[src/rtl/trng_postproc_if.sv]
// Interface bundle for the TRNG post-processor: raw-bit input, enable, the
// word output handshake and the health-alarm controls.
interface trng_postproc_if #(
  parameter int WORD_W = 32
);
  logic              en;
  logic              raw_bit;
  logic              raw_valid;
  logic [WORD_W-1:0] word_o;
  logic              word_valid;
  logic              word_ready;
  logic              rct_alarm;
  logic              alarm_clr;

  // master: the post-processor driving words; slave: the consumer/controller
  modport master (
    input  en, raw_bit, raw_valid, word_ready, alarm_clr,
    output word_o, word_valid, rct_alarm
  );

  modport slave (
    output en, raw_bit, raw_valid, word_ready, alarm_clr,
    input  word_o, word_valid, rct_alarm
  );
endinterface

[src/rtl/trng_postproc.sv]
// Von Neumann debiaser feeding a word accumulator with a valid/ready output,
// guarded by a sticky repetition-count health alarm.
module trng_postproc #(
  parameter int WORD_W     = 32,
  parameter int RCT_CUTOFF = 32
) (
  input  logic            clk,
  input  logic            rst_n,
  trng_postproc_if.master bus
);
  localparam int FILL_W = $clog2(WORD_W + 1);

  typedef enum logic {EMPTY, HAVE_FIRST} deb_state_t;

  deb_state_t        state;
  logic              first_bit;
  logic [WORD_W-1:0] acc;
  logic [FILL_W-1:0] fill;
  logic [WORD_W-1:0] word_q;
  logic              word_valid_q;
  logic              alarm_q;
  logic [7:0]        rep_cnt;
  logic              prev_bit;

  logic              accept;
  logic              emit;
  logic              can_load;
  logic              acc_full;
  logic              completes;
  logic              transfer;
  logic [WORD_W-1:0] acc_shift;
  logic [WORD_W-1:0] xfer_word;
  logic [7:0]        rep_next;

  // NOTE: every always_comb output gets an unconditional assignment, so no latch can be inferred.
  always_comb begin
    accept    = bus.en && bus.raw_valid;
    // Pair 10 emits 1 and pair 01 emits 0, so the emitted bit is always the first bit.
    emit      = accept && (state == HAVE_FIRST) && (first_bit != bus.raw_bit) && !alarm_q;
    can_load  = !word_valid_q || bus.word_ready;
    acc_full  = (fill == FILL_W'(WORD_W));
    acc_shift = {acc[WORD_W-2:0], first_bit};
    // A word completed this cycle bypasses the full state when the output is free.
    completes = !acc_full && emit && (fill == FILL_W'(WORD_W - 1));
    transfer  = !alarm_q && can_load && (acc_full || completes);
    xfer_word = acc_full ? acc : acc_shift;
    if (bus.raw_bit == prev_bit)
      rep_next = (rep_cnt == 8'hFF) ? rep_cnt : rep_cnt + 8'd1;
    else
      rep_next = 8'd1;
  end

  // NOTE: sequential state uses non-blocking assignments so every register samples pre-edge values.
  always_ff @(posedge clk) begin
    if (!rst_n) begin
      state        <= EMPTY;
      first_bit    <= 1'b0;
      acc          <= '0;
      fill         <= '0;
      word_q       <= '0;
      word_valid_q <= 1'b0;
      alarm_q      <= 1'b0;
      rep_cnt      <= 8'd0;
      prev_bit     <= 1'b0;
    end else begin
      if (!bus.en) begin
        state <= EMPTY;
      end else if (accept) begin
        if (state == EMPTY) begin
          state     <= HAVE_FIRST;
          first_bit <= bus.raw_bit;
        end else begin
          state <= EMPTY;
        end
      end

      // A stalled full accumulator drops new emitted bits until it can transfer.
      if (alarm_q) begin
        fill <= '0;
      end else if (acc_full) begin
        if (can_load) begin
          if (emit) begin
            acc  <= acc_shift;
            fill <= FILL_W'(1);
          end else begin
            fill <= '0;
          end
        end
      end else if (emit) begin
        acc  <= acc_shift;
        fill <= (completes && can_load) ? '0 : fill + 1'b1;
      end

      if (transfer) begin
        word_q       <= xfer_word;
        word_valid_q <= 1'b1;
      end else if (word_valid_q && bus.word_ready) begin
        word_valid_q <= 1'b0;
      end

      // Clear has priority over a trip in the same cycle.
      if (bus.alarm_clr) begin
        rep_cnt <= 8'd0;
        alarm_q <= 1'b0;
      end else if (accept) begin
        rep_cnt  <= rep_next;
        prev_bit <= bus.raw_bit;
        if (rep_next >= 8'(RCT_CUTOFF))
          alarm_q <= 1'b1;
      end
    end
  end

  assign bus.word_o     = word_q;
  assign bus.word_valid = word_valid_q;
  assign bus.rct_alarm  = alarm_q;
endmodule

[src/flat_wrapper.sv]
// flat-port wrapper written by rule: the top's interface ports become plain ports
module trng_postproc_flat 
#(
  parameter int WORD_W     = 32,
  parameter int RCT_CUTOFF = 32
)
  (clk, rst_n, bus_en, bus_raw_bit, bus_raw_valid, bus_word_ready, bus_alarm_clr, bus_word_o, bus_word_valid, bus_rct_alarm);
  trng_postproc_if #(.WORD_W(WORD_W)) bus_i ();
  input  logic clk;
  input  logic rst_n;
  input wire logic [$bits(bus_i.en)-1:0] bus_en;
  input wire logic [$bits(bus_i.raw_bit)-1:0] bus_raw_bit;
  input wire logic [$bits(bus_i.raw_valid)-1:0] bus_raw_valid;
  input wire logic [$bits(bus_i.word_ready)-1:0] bus_word_ready;
  input wire logic [$bits(bus_i.alarm_clr)-1:0] bus_alarm_clr;
  output wire logic [$bits(bus_i.word_o)-1:0] bus_word_o;
  output wire logic [$bits(bus_i.word_valid)-1:0] bus_word_valid;
  output wire logic [$bits(bus_i.rct_alarm)-1:0] bus_rct_alarm;
  assign bus_i.en = bus_en;
  assign bus_i.raw_bit = bus_raw_bit;
  assign bus_i.raw_valid = bus_raw_valid;
  assign bus_i.word_ready = bus_word_ready;
  assign bus_i.alarm_clr = bus_alarm_clr;
  assign bus_word_o = bus_i.word_o;
  assign bus_word_valid = bus_i.word_valid;
  assign bus_rct_alarm = bus_i.rct_alarm;
  trng_postproc #(.WORD_W(WORD_W), .RCT_CUTOFF(RCT_CUTOFF)) u_core (.clk(clk), .rst_n(rst_n), .bus(bus_i));
endmodule
[config.mk]
export PLATFORM = ihp-sg13g2
export DESIGN_NAME = trng_postproc_flat
export DESIGN_NICKNAME = d
export VERILOG_FILES = /design/src/rtl/trng_postproc_if.sv /design/src/rtl/trng_postproc.sv /design/src/flat_wrapper.sv
export SDC_FILE = /design/constraint.sdc
export NUM_CORES = 1
export LEC_CHECK = 0
export BUFFER_PORTS_ARGS = -buffer_cell sg13g2_buf_2
export CAP_MARGIN = 0
export CORE_ASPECT_RATIO = 1.75
export CORE_MARGIN = 18
export CORE_UTILIZATION = 30
export CTS_BUF_LIST = sg13g2_buf_2 sg13g2_buf_4 sg13g2_buf_8
export DETAILED_ROUTE_END_ITERATION = 10
export PLACE_DENSITY = 0.53
export SYNTH_ARGS = -nofsm -noshare
export SYNTH_HDL_FRONTEND = slang
export SYNTH_SLANG_ARGS = --single-unit
[constraint.sdc]
create_clock -name clk -period 3.36 [get_ports clk]
set_input_delay 0.504 -clock clk [delete_from_list [all_inputs] [get_ports clk]]
set_output_delay 0.504 -clock clk [all_outputs]
set_load 0.1 [all_outputs]
-- After elaboration in Yosys (flattened, before gate mapping)
Index checks and enable logic that the tools add are counted.
- register bits: 83
- input bits: 7
- output and inout port bits: 34
- logic and storage cells: 61
- $add $sub $neg: 2
- $lt $le $gt $ge: 1
- equality and inequality tests: 6
- multiplexer cells: 14
- bitwise operators: 4
- reductions and logical operators: 25
- operators by type and width (operator ; count):
    $mux 32 ; 4
    $mux 6 ; 4
    $mux 8 ; 2
    $logic_and 1x1->1 ; 10
    $reduce_and 2->1 ; 5
    $add 8x1->8 const B ; 1
    $eq 8x8->1 const B ; 1
    $ge 8x6->1 const B ; 1
    $add 6x1->6 const B ; 1
    $eq 6x5->1 const B ; 1
    $eq 6x6->1 const B ; 1
    $mux 1 ; 4
    $not 1->1 ; 4
    $reduce_bool 2->1 ; 2
    $reduce_or 2->1 ; 2
    $logic_not 1->1 ; 3
    $reduce_and 3->1 ; 1
    $logic_or 1x1->1 ; 2
    $ne 2x1->1 const B ; 1
    $eq 1x1->1 ; 1
    $ne 1x1->1 ; 1

-- Depth between registers and ports, before layout
Gate-level depths: netlist (run 1).
- depth in word-level cells: 10
- gate-level depth with buffers: 9
- mapped depth without buffers: 5

-- Worst setup path before layout (run 1)
OpenSTA, ideal clock, no wires.
- path kind: input to register
- start point: input bus_raw_valid
- end point: register u_core.word_q[0] (netlist: u_core.bus.word_o[0])
- library setup time: 0.127 ns
- data arrival time: 1.386 ns
- data required time: 3.233 ns
- slack: 1.848 ns
- cell stages on the path: 9
- buffers on the path: 4
- cell sequence: and2_1 -> buf_8 -> and4_1 -> buf_8 -> and4_1 -> buf_4 -> buf_8 -> a221oi_1 -> nor2b_1
- cells in the longest elaborated chain, start to end: 8
- RTL lines (element ; line ; source):
    start: declaration ; flat_wrapper.sv:13 ; input wire logic [$bits(bus_i.raw_valid)-1:0] bus_raw_valid;
    $logic_and 1x1->1 ; trng_postproc.sv:37 ; accept = bus.en && bus.raw_valid;
    $logic_and 1x1->1 (3 in series) ; trng_postproc.sv:39 ; emit = accept && (state == HAVE_FIRST) && (first_bit != bus.raw_bit) && !alarm_q;
    $logic_and 1x1->1 (2 in series) ; trng_postproc.sv:44 ; completes = !acc_full && emit && (fill == FILL_W'(WORD_W - 1));
    $logic_or 1x1->1 ; trng_postproc.sv:45 ; transfer = !alarm_q && can_load && (acc_full || completes);
    $logic_and 1x1->1 ; trng_postproc.sv:45 ;
    end signal: assignment ; trng_postproc.sv:95 ; word_q <= xfer_word;
    end: declaration ; trng_postproc.sv:19 ; logic [WORD_W-1:0] word_q;
No other way between the ends.
A chain may end at the register's enable or synchronous reset.

-- Worst setup path after layout (run 1)
- start point: input bus_raw_bit
- end point: register u_core.word_q[21] (netlist: u_core.bus.word_o[21])
- cells in the longest elaborated chain, start to end: 7
- RTL lines (element ; line ; source):
    start: declaration ; flat_wrapper.sv:12 ; input wire logic [$bits(bus_i.raw_bit)-1:0] bus_raw_bit;
    $ne 1x1->1 ; trng_postproc.sv:39 ;
    $logic_and 1x1->1 (2 in series) ; trng_postproc.sv:39 ;
    $logic_and 1x1->1 (2 in series) ; trng_postproc.sv:44 ;
    $logic_or 1x1->1 ; trng_postproc.sv:45 ;
    $logic_and 1x1->1 ; trng_postproc.sv:45 ;
No other way between the ends.

==> results of run 1 <==
## Yosys cell counts
cell type         n  area [µm²]
sg13g2_buf_8      8       188.7
sg13g2_tiehi      1       7.258
sg13g2_nand2_1    6       43.55
sg13g2_and3_2     1       12.70
sg13g2_a221oi_1  34       493.5
sg13g2_nand3_1   34       308.4
sg13g2_mux2_1    34       616.9
sg13g2_inv_2      1       7.258
sg13g2_o21ai_1   70       635.0
sg13g2_or3_1      1       12.70
sg13g2_dfrbpq_1  83        4066
sg13g2_buf_16     3       136.1
sg13g2_a21oi_2    1       14.52
sg13g2_and4_1     6       87.09
sg13g2_and2_1    44       399.2
sg13g2_nor4_2     1       21.77
sg13g2_nor3_1     4       36.29
sg13g2_buf_4      7       101.6
sg13g2_a21o_1     2       25.40
sg13g2_nor2b_1   36       326.6
sg13g2_nand2b_1   2       18.14
sg13g2_buf_1     25       181.4
sg13g2_and3_1     1       12.70
sg13g2_inv_1      7       38.10
sg13g2_a21oi_1    9       81.65
sg13g2_nor2_1    11       79.83
sg13g2_nand4_1    3       32.66
sg13g2_xor2_1     7       101.6
## final timing paths
check                                       start                    end  slack [ps]  cells past startpoint
worst min-delay path            u_core.rep_cnt[4]      u_core.rep_cnt[4]         280                      2
worst max-delay path                  bus_raw_bit  u_core.bus.word_o[21]        1420                     10
worst max register to register     u_core.fill[0]         u_core.acc[14]        1420                      7
worst min register to register  u_core.rep_cnt[4]      u_core.rep_cnt[4]         280                      2
## through the flow
| stage | power, mW | area, µm² | worst slack [ps] |
|---|---|---|---|
| floorplan | 1.391 | 8682 | 1848 |
| global placement | 1.396 | 8778 | 1259 |
| detailed placement | 1.396 | 8778 | 1198 |
| CTS | 2.052 | 9250 | 1407 |
| global route | 2.100 | 9250 | 1244 |
| finish | 2.036 | 9250 | 1418 |
## power groups by stage
stage	combinational, mW	clock (mW)	sequential (mW)
5_1_grt	0.0487	0.712	1.34
3_3_place_gp	0.0427	0	1.35
2_1_floorplan	0.0373	0	1.35
6_report	0.0433	0.652	1.34
3_5_place_dp	0.0425	0	1.35
4_1_cts	0.0427	0.669	1.34
## worst register-to-register path: stages (launching register included)
cell	delay, ps
sg13g2_dfrbpq_1	230
sg13g2_nor4_2	180
sg13g2_nand2_1	220
sg13g2_o21ai_1	360
sg13g2_buf_1	290
sg13g2_buf_1	260
sg13g2_mux2_1	210
sg13g2_and2_1	80
## registers in the layout, indices dropped and copies added, names as in the netlist, 6 cells and up
register	count
u_core.fill	6
u_core.bus.word_o	32
u_core.acc	32
u_core.rep_cnt	8
## routing by layer
layer / global-route usage / vias to the layer above / part of all wire / wire (µm)
Metal5: 0 / - / 0 / 0
Metal1: - / 1872 / - / -
Metal4: 0.003219 / 2 / 0.047 / 686
Metal2: 0.1364 / 1549 / 0.56 / 8168
Metal3: 0.07212 / 125 / 0.39 / 5740
## cell families (layout without fill, tap and decap cells)
kind of cell    count (synthesis)  count (layout)
compound gates                116             116
xor+xnor                        7               7
buf+inv                        51             125
flops                          83              83
mux                            34              34
other cells                     1              83
simple gates                  150             150
## layout make-up
type                            instances  area (µm²)  share of cell area
Tie cell                               83       602.4             0.06512
Multi-Input combinational cell        307        3360              0.3633
Clock inverter                         13       70.76            0.007650
Clock buffer                           17       401.0             0.04335
Timing Repair Buffer                   87       704.0             0.07611
Sequential cell                        83        4066              0.4396
Inverter                                8       45.36            0.004904
==> results.txt, run 1 <==
The flow ran to the end, but the final reports show violations. The checks that failed: fanout limit. The final antenna-violating net count came out at 0.

The total inserted antenna cells came out at 0. The relative contribution of sequential cells to total power came out at 0.658. The tree is rooted in a sg13g2_buf_8. In this design, the stage delay of the slowest critical-path cell is 260 ps. The classification of the worst setup path is input port to flip-flop. The post-synthesis sequential element count came out at 83. The routability congestion estimate from global placement came out at 0.4884. The share of the Yosys chip area taken by registers is 0.5028. The shortest period the worst path allows came out at 1942 ps. The total setup buffers inserted after CTS is 0. The detailed-route vias per instance is 5.933.

The routed wire length came out at 14.60 mm. The count of H-tree levels built during CTS is 4. In this run the power spent charging and discharging nets is 298.5 µW. The maximum clock skew at final layout is 4.051 ps. The HPWL after detailed placement came out at 11.07 mm. The average instance area after synthesis came out at 18.30 µm².

The synthesized-area fraction occupied by ao, oa, aoi and oai cells came out at 0.1546. The number of placed I/O pins came out at 41. The floorplan core area is 26680 µm². The fraction of the cycle the final worst path needs came out at 0.5781. The number of buffer cells added on primary ports is 40.

The number of max-capacitance violations reported came out at 0. The maximum buffer depth of the clock tree is 2. Clock tree synthesis inserted a total of 17 buffers. The later pin in the worst-skew pair is clocked with a latency of 230 ps. The number of instances resized during post-cts repair is 0. In this run the core area contains 57 standard-cell rows. The slowest library cell on the worst path is sg13g2_and4_1. Clock-pin slew was measured on the worst setup and hold paths at 30 ps. The initial antenna violation count came out at 0. The number of sinks handled by clock tree synthesis is 83. The number of nets in the layout came out at 594. The internal power came out at 1.737 mW. Entering global routing, the biggest net connects 17 pins.

The sum of buffers and inverters on the critical path came out at 5. In this run the power density over the cells is 220.2 nW/µm². The die boundary height came out at 253.2 µm. After synthesis, the largest family of logic cells by area is simple AND/OR/NAND/NOR gates. Setup repair after global routing left no endpoint under its margin. The total vias in the final route is 3548. The detailed router finished its first iteration with 287 violations. Setup violations remaining at the end of the flow were counted as 0. The wire length per cell after detailed routing is 24.41 µm. The number of standard cells in the layout, taps in and fillers out came out at 598.

TritonCTS built the clock tree. After synthesis, the share of cell area in mux cells is 0.07628. Of the total power, combinational logic draws 0.021. Of the total synthesized cell area, the portion taken by AND, OR, NAND and NOR gates is 0.1721. The global router's overall resource usage came out at 0.05095.

The worst-path maximum fanout came out at 8. The signed area change from the synthesized netlist to the final layout is 14.38%. The number of max-fanout violations in the final report is 1. The fraction of synthesized cell area in xor and xnor cells came out at 0.01256.

The worst setup path is launched from an input port. On the final layout, the worst hold slack is 283.4 ps. The chip width came out at 160.1 µm.

The normalized max-slew margin came out at 0.8597. The measured slew at the worst slew-check pin came out at 351.7 ps. The number of design rule violations left after detail routing is 0.

The count of final hold-check violations is 0. The class of the worst hold path is flip-flop to flip-flop. The first-pass GRT wire length came out at 23.58 mm. The static power due to leakage is 1117 nW. In the layout the commonest cells are 83 x sg13g2_dfrbpq_1, 83 x sg13g2_tiehi, 70 x sg13g2_o21ai_1.

The number of buffers inserted for hold repair after clock tree synthesis is 0. The total count of max-transition violations in the final report came to 0. Once layout is complete, the utilization of the core stands at 0.3467. Of the cells placed in the final design, the portion with a size suffix greater than 1 is 0.1020. The switching power as a share of total power is 0.1466.

The effective utilization at floorplan is 0.3031. The cell seen most often among critical-path stages is sg13g2_buf_1. The netlist uses 28 different library cells. The first-pass iteration count of the detailed router is 4.

The data arrival time of the worst path came out at 2050 ps. The total congestion overflow is 0. Based on the critical path, the design can be clocked at up to 0.5148 GHz. The mapped cell area is 8087 µm². Fill cells in the final layout number 1776. The number of placed cells counting well taps is 568. Traced cell by cell, the critical path runs through buf_2 -> xor2_1 -> and4_1 -> buf_1 -> and4_1 -> buf_1 -> buf_1 -> buf_1 -> a221oi_1 -> nor2b_1.

The peak supply drop came out at 3.576 mV. The die footprint came out at 40540 µm². The synthesis warning total came out at 1. The worst setup path is captured at a flip-flop. The number of tap instances is 0. The synthesized netlist cell count came out at 442. The worst endpoint required time came out at 3470 ps. The share of power burned in the clock network came out at 0.320. The kind of cell with the highest combined delay along the critical path is buffers and inverters.

The via count of the first global-routing pass is 3615. The final sum of negative setup slack is 0 ps.
No activity file was read; power rests on OpenSTA's default activity.
==> run 2, diff against run 1 <==
ABC_AREA = 1   (was default)
clock period = 1.9 ns   (was 3.36 ns; I/O delays follow)
==> run 2 against run 1 <==
The flow still finishes with violations (fanout limit). Cell count rose by 22%. Die area down 0.79%. Register-to-register slack worse by 960 ps. Combinational power increased by 120%. Largest power group unchanged. First-iteration DRC count fell by 32%. Clock-buffer cell count stayed put.
==> results.txt, run 2 <==
The power density over the cells came to 384.6 nW/µm² (+75%). The reg-to-reg setup timing slack is 460 ps (-960 ps). The effective utilization at floorplan is 0.3079 (+0.004823). The chip width came out at 159.5 µm (-0.37%). The number of nets in the layout is 726 (+22%). The total vias in the final route came out at 3807 (+7.3%).

The cell taking the most area after synthesis is sg13g2_dfrbpq_1. The number of max-capacitance violations reported came out at 0 (unchanged). The count of cells along the worst register-to-register path came out at 9 (+2). The initial antenna violation count is 0 (unchanged). The first-pass iteration count of the detailed router came out at 4 (unchanged). The starting DRC count in detailed routing is 194 (-32%). The tree is rooted in a sg13g2_buf_8. The shortest period the worst path allows is 1443 ps. The total clock buffers created by CTS is 17 (unchanged).

The worst setup slack after placement is 311.1 ps (-887.2 ps). The library cell used most frequently in the layout, excluding fill and tap cells, is sg13g2_nor2_1. The cell row count is 56 (-1.8%). The share of Yosys cell area claimed by the top area cell type came out at 0.5077 (+0.004898).

The portion of the post-synthesis area used by sequential elements is 0.5077 (+0.004898). The first-pass GRT wire length is 23.21 mm (-1.6%). The routed wire length on Metal3 came out at 5.926 mm (+3.2%). The worst-path maximum fanout is 8 (unchanged).

The number of design rule violations left after detail routing is 0 (unchanged). The number of buffers inserted for hold repair after clock tree synthesis is 0 (unchanged). The count of fill cells added during filler insertion is 1776 (unchanged).

The origin of the critical flop-to-flop path is u_core.fill[4]. The die footprint came out at 40220 µm² (-0.79%). The maximum number of pins on one net before global-route repair is 17 (unchanged). The measured slew at the worst slew-check pin came to 324.4 ps (-27.37 ps). The wire length per cell after detailed routing came out at 18.91 µm (-23%).

The total inserted antenna cells is 0 (unchanged). The die boundary height is 252.1 µm (-0.41%). Setup repair after global routing left no endpoint under its margin. The mapped cell area came to 8009 µm² (-0.96%). The power consumption came out at 3.627 mW (+78%). The wire length on Metal2 is 7.736 mm (-5.3%). In the layout the commonest cells are 171 x sg13g2_nor2_1, 83 x sg13g2_dfrbpq_1, 83 x sg13g2_tiehi. The Metal4 routed wirelength is 139 µm (-80%). The post-CTS clock slew at the launch and capture registers of the worst setup and hold paths is 30 ps (about the same).

The routability congestion estimate from global placement came out at 0.4761 (-2.5%). The worst setup path is captured at a flip-flop. Static timing analysis puts the maximum clock frequency at 0.6931 GHz. The clock latency on the worst-skew pair came to 230 ps (about the same).

The total setup buffers inserted after CTS is 0 (unchanged). The final sum of negative setup slack was 0 ps (unchanged). The maximum clock skew at final layout is 6.407 ps (+2.355 ps). Sorting the synthesized cells by area gives the leading types as sg13g2_dfrbpq_1 51%, sg13g2_nor2_1 15%, sg13g2_nand2_1 5.8%, sg13g2_a21oi_1 5.6%, sg13g2_nand4_1 4.6%.

The peak supply drop came out at 5.606 mV (+57%). In this run the worst setup path begins at u_core.fill[4]. The number of buffer cells added on primary ports came to 40 (unchanged).

The synthesis warning total came out at 1 (unchanged). The data arrival time of the worst path came to 1550 ps (-500 ps). The routed wire length was 13.80 mm (-5.4%). The global router's overall resource usage was 0.04925 (-0.001696).

The signed area change from the synthesized netlist to the final layout came out at 17.76%. The run finished, with violations left. After synthesis, the most frequently instantiated cells are 171 x sg13g2_nor2_1, 83 x sg13g2_dfrbpq_1, 64 x sg13g2_nand2_1. The via count of the first global-routing pass is 3923 (+8.5%). The class of the worst hold path is input port to flip-flop.

The total congestion overflow came to 0 (unchanged). The average instance area after synthesis was 14.20 µm² (-22%). The final antenna-violating net count is 0 (unchanged). The synthesized netlist cell count came out at 564 (+28%).

The fraction of layout cells with a size suffix above 1 came out at 0.1014 (-0.0006368). The count of H-tree levels built during CTS is 4 (unchanged). The flip-flop cell with the highest count after synthesis is sg13g2_dfrbpq_1. The setup path with the least slack is of type flip-flop to flip-flop. The least setup slack across all paths after layout came out at 457.1 ps (-960.5 ps). The floorplan core area is 26010 µm² (-2.5%). The maximum buffer depth of the clock tree is 2 (unchanged). The count of final hold-check violations came out at 0 (unchanged). The capture point of the worst path is u_core.acc[22]. The HPWL after detailed placement is 10.80 mm (-2.4%). The final design area excluding fillers came to 9431 µm² (+2.0%). The number of placed I/O pins was 41 (unchanged). The instance area at placement is 8960 µm² (+2.1%). The number of tap instances is 0 (unchanged). STA classifies the critical path startpoint as a flip-flop. The static power due to leakage came out at 1048 nW (-6.1%).

The post-synthesis sequential element count is 83 (unchanged). The number of unique standard cell types used by synthesis was 24 (-14%). The checks that failed: fanout limit. The number of standard cells in the layout, taps in and fillers out is 730 (+22%). The worst endpoint required time came out at 2010 ps (-1460 ps). The endpoint of the most critical register-to-register path is u_core.acc[22]. TritonCTS built the clock tree. The number of sinks handled by clock tree synthesis is 83 (unchanged). The detailed-route vias per instance was 5.215 (-12%).

The number of placed cells counting well taps is 700 (+23%). The normalized max-slew margin is 0.8706 (+0.01091). The total count of max-transition violations in the final report is 0 (unchanged).

The number of max-fanout violations in the final report was 1 (unchanged). The count of final setup violators is 0 (unchanged). The number of instances resized during post-cts repair is 0 (unchanged). By instance count, the leading cell after synthesis is sg13g2_nor2_1. The fraction of the cycle the final worst path needs came out at 0.7594.
## run 2: changes by cell type in the layout (fill, tap and decap cells not counted), sizes merged, moves of 6 or more
cell    delta
and2      -44
nor2     +163
nand2     +62
inv       +44
xnor2      +8
nand3     -29
and4       -6
a21oi     +39
nand4     +31
o21ai     -34
mux2      -34
a221oi    -34
nor2b     -31
xor2       -6
## run 2: logic make-up after synthesis
logic type             after synthesis  share of synthesized area
AND/OR/NAND/NOR                    297                     0.2938
flip-flops                          83                     0.5077
other                                1                  0.0009062
XOR/XNOR                             9                    0.01631
AO/OA/AOI/OAI                       85                    0.09628
buffers and inverters               89                    0.08496
## run 2: final cells by class
cell class                      count  area (µm²)  share of cell area
Multi-Input combinational cell    391        3255              0.3451
Sequential cell                    83        4066              0.4311
Clock inverter                     13       70.76            0.007503
Inverter                           52       292.1             0.03097
Tie cell                           83       602.4             0.06387
Clock buffer                       17       401.0             0.04252
Timing Repair Buffer               91       743.9             0.07888
## run 2: stage by stage
step	utilization	hold WS, ps
detailed placement	0.3444	289.1
finish	0.3626	227.5
floorplan	-	269.3
global placement	0.3444	282.0
CTS	0.3626	209.5
global route	0.3626	208.3
## run 2: critical path: stages, from the launching register on
cell,delay (ps)
sg13g2_dfrbpq_1,200
sg13g2_nor2_1,80
sg13g2_nand3_1,110
sg13g2_buf_1,160
sg13g2_o21ai_1,180
sg13g2_buf_1,170
sg13g2_buf_2,150
sg13g2_buf_2,110
sg13g2_o21ai_1,70
sg13g2_a21oi_1,80
## run 2: routing by layer
metal   global-route usage  part of all wire
Metal5                   0          0.000072
Metal4                   0             0.010
Metal2              0.1257              0.56
Metal3             0.07673              0.43
## run 2: where the power goes
group / total (mW) / internal, mW / switching (mW)
logic: 0.0934 / 0.0265 / 0.0668
registers: 2.38 / 2.38 / 0.00482
clock network: 1.15 / 0.672 / 0.478
total: 3.63 / 3.08 / 0.550
## run 2: how the worst min path moves through the flow
| stage | start | endpoint | slack (ps) | cells after the start |
|---|---|---|---|---|
| after floorplan | u_core.acc[31] | u_core.acc[31] | 270 | 2 |
| after global placement | u_core.acc[31] | u_core.acc[31] | 280 | 2 |
| after detailed placement | u_core.acc[31] | u_core.acc[31] | 290 | 2 |
| after CTS | bus_en | u_core.state | 210 | 2 |
| after global routing | bus_en | u_core.state | 210 | 2 |
| final | bus_en | u_core.state | 230 | 2 |
==> run 3, diff against run 2 <==
ABC_AREA = 0   (was 1)
PLACE_DENSITY = 0.55   (was 0.53)
clock period = 1.2 ns   (was 1.9 ns; I/O delays follow)
==> run 3 against run 2 <==
The run ends with fanout limit, setup timing unresolved. Routed wire length rose by 13%. Sequential share of layout area fell by 2.4 points. Non-clock buffer count rose by 34. Core utilization rose by 1.3 points. Clock-buffer cell count did not move. Critical path type unchanged. Largest cell class unchanged. Global-route usage rose by 0.41 points. Clock power rose by 57%. Critical path depth fell by 2. Clock skew fell by 1.3 ps. Combinational power rose by 46%.
==> results.txt, run 3 (synthesis results as in run 1) <==
The count of cells along the worst register-to-register path came to 7 (-2). The count of fill cells added during filler insertion is 1747 (-1.6%). The checks that failed: fanout limit, setup timing. The total inserted antenna cells is 0 (unchanged). The cell row count is 57 (+1.8%). Leaving out fill and tap cells, the most frequent cell in the layout is sg13g2_tiehi. The first-pass iteration count of the detailed router was 4 (unchanged).

The signed area change from the synthesized netlist to the final layout is 23.81%. The total count of max-transition violations in the final report is 0 (unchanged). The number of placed cells counting well taps is 597 (-15%). The worst register-to-register path ends at u_core.acc[26]. The switching power came out at 825.7 µW (+50%). The HPWL after detailed placement is 11.84 mm (+9.7%). The internal power came to 4.874 mW (+58%). The routability congestion estimate from global placement is 0.4930 (+3.5%). The most critical setup path has its startpoint at u_core.fill[3]. The effective utilization at floorplan is 0.3031 (-0.004823). The number of placed I/O pins came to 41 (unchanged). The critical path ends at u_core.acc[26]. The portion of total power attributed to combinational logic is 0.024 (-0.002). The worst setup slack after placement came out at -90.17 ps (-401.3 ps). The number of buffers inserted for hold repair after clock tree synthesis is 0 (unchanged). The normalized max-slew margin is 0.9111 (+0.04043). The sort of element at the start of the critical path is a flip-flop. The clock latency on the worst-skew pair was 230 ps (about the same).

The instance area at placement is 9137 µm² (+2.0%). The number of buffer cells added on primary ports came out at 40 (unchanged). The relative contribution of sequential cells to total power is 0.659 (+0.002).

The achievable clock frequency was 0.8167 GHz (+18%). The final design area excluding fillers came out at 10010 µm² (+6.2%). The class of the worst hold path is input port to flip-flop.

The count of H-tree levels built during CTS was 4 (unchanged). The switching power as a share of total power came out at 0.1449 (-0.006797). The die footprint came out at 40540 µm² (+0.79%).

The maximum number of pins on one net before global-route repair was 17 (unchanged). The maximum clock skew at final layout came to 5.105 ps (-1.302 ps). The shortest period the worst path allows is 1224 ps (-218.5 ps). The clock tree from TritonCTS is done. The total vias in the final route was 3670 (-3.6%).

The number of cells traversed by the worst hold path came out at 2 (unchanged). The data arrival time of the worst path is 1340 ps (-210 ps). The global router's overall resource usage came out at 0.05337 (+0.004117). The routed wire length is 15.54 mm (+13%). In this run the critical register-to-register path is launched from u_core.fill[3]. The number of design rule violations left after detail routing is 0 (unchanged).

The run finished, with violations left. The wire length per cell after detailed routing came out at 24.43 µm (+29%). The number of nets in the layout is 632 (-13%). The final hold slack is 178.7 ps (-48.76 ps). The count of final setup violators came out at 32 (+32). The critical path is of the flip-flop to flip-flop type. The fraction of layout cells with a size suffix above 1 is 0.1619 (+0.06058). The fraction of the cycle the final worst path needs came out at 1.020 (+0.2609). The final antenna-violating net count is 0 (unchanged). The number of tap instances is 0 (unchanged). The die boundary height came to 253.2 µm (+0.42%). The measured slew at the worst slew-check pin is 223.0 ps (-101.4 ps).

The clock root buffer master is sg13g2_buf_8. Setup repair after global routing could not meet its margin everywhere. The worst endpoint required time is 1320 ps (-690 ps). The floorplan core area came out at 26680 µm² (+2.6%). The share of power burned in the clock network came out at 0.318 (about the same). The library cells used most frequently in the layout, excluding fill and tap cells, are 83 x sg13g2_tiehi, 78 x sg13g2_dfrbpq_1, 70 x sg13g2_o21ai_1. The number of standard cells in the layout, taps in and fillers out is 636 (-13%). The number of max-capacitance violations reported is 0 (unchanged).

The maximum buffer depth of the clock tree came out at 2 (unchanged). The number of sinks handled by clock tree synthesis is 83 (unchanged). The post-CTS clock slew at the launch and capture registers of the worst setup and hold paths is 30 ps (about the same). The total clock buffers created by CTS was 17 (unchanged). The worst-path maximum fanout is 8 (unchanged). The total congestion overflow is 0 (unchanged). The starting DRC count in detailed routing came out at 131 (-32%). The peak supply drop came to 4.888 mV (-13%).

The chip width was 160.1 µm (+0.38%). The worst setup path is captured at a flip-flop. The reg-to-reg setup timing slack came out at -20 ps (-480 ps). The static power due to leakage came out at 1083 nW (+3.3%). The count of final hold-check violations is 0 (unchanged). The via count of the first global-routing pass came to 3679 (-6.2%). The power density over the cells is 569.4 nW/µm² (+48%). The first-pass GRT wire length came out at 24.47 mm (+5.4%). The least setup slack across all paths after layout is -24.40 ps (-481.5 ps). The initial antenna violation count is 0 (unchanged).

The detailed-route vias per instance came to 5.770 (+11%). The number of max-fanout violations in the final report is 1 (unchanged).
==> run 3: layer usage <==
metal | GRT usage | routed length (µm) | share of wire
Metal2 | 0.1470 | 9127 | 0.59
Metal3 | 0.07476 | 6018 | 0.39
Metal4 | 0.0003330 | 393 | 0.025
Metal5 | 0 | 0 | 0
==> run 3: final cells by class <==
| type | count | area [µm²] | share of cell area |
|---|---|---|---|
| timing repair buffer | 125 | 1439 | 0.1437 |
| sequential | 83 | 4075 | 0.4070 |
| tie | 83 | 602.4 | 0.06017 |
| inverter | 8 | 56.25 | 0.005618 |
| clock inverter | 13 | 70.76 | 0.007068 |
| clock buffer | 17 | 401.0 | 0.04005 |
| multi-input combinational | 307 | 3368 | 0.3364 |
==> run 3: through the flow <==
step	util	power, mW	TNS, ps
finish	0.3752	5.700	-381.6
floorplan	-	3.894	-3602
CTS	0.3648	5.759	-358.7
detailed placement	0.3424	3.919	-2815
global route	0.3752	5.883	-4032
global placement	0.3424	3.918	-1747
==> run 3: what timing repair did <==
action / in CTS / in global routing
gates cloned: 0 / 0
endpoints found under the setup margin: 55 / 69
setup buffers: 5 / 4
gates resized for setup: 14 / 30
pin swaps: 6 / 37
==> run 3: how the worst min path moves through the flow <==
stage | start | slack (ps) | end
floorplan | u_core.rep_cnt[4] | 260 | u_core.rep_cnt[4]
global placement | u_core.rep_cnt[1] | 280 | u_core.rep_cnt[1]
detailed placement | u_core.rep_cnt[1] | 280 | u_core.rep_cnt[1]
CTS | bus_en | 160 | u_core.state
global route | bus_en | 140 | u_core.state
finish | rst_n | 180 | u_core.bus.word_o[5]
==> run 3: critical path: stages, from the launching register on <==
cell             delay [ps]
sg13g2_dfrbpq_2         190
sg13g2_nor4_2           190
sg13g2_nand2_2          100
sg13g2_o21ai_1          170
sg13g2_buf_2            140
sg13g2_buf_8             90
sg13g2_mux2_1           160
sg13g2_and2_1            80
==> run 3: power groups by stage <==
stage	Combinational [mW]	Clock, mW	Sequential, mW
finish	0.136	1.81	3.75
global route	0.153	1.98	3.75
CTS	0.131	1.88	3.75
detailed placement	0.130	0	3.79
global placement	0.129	0	3.79
floorplan	0.104	0	3.79
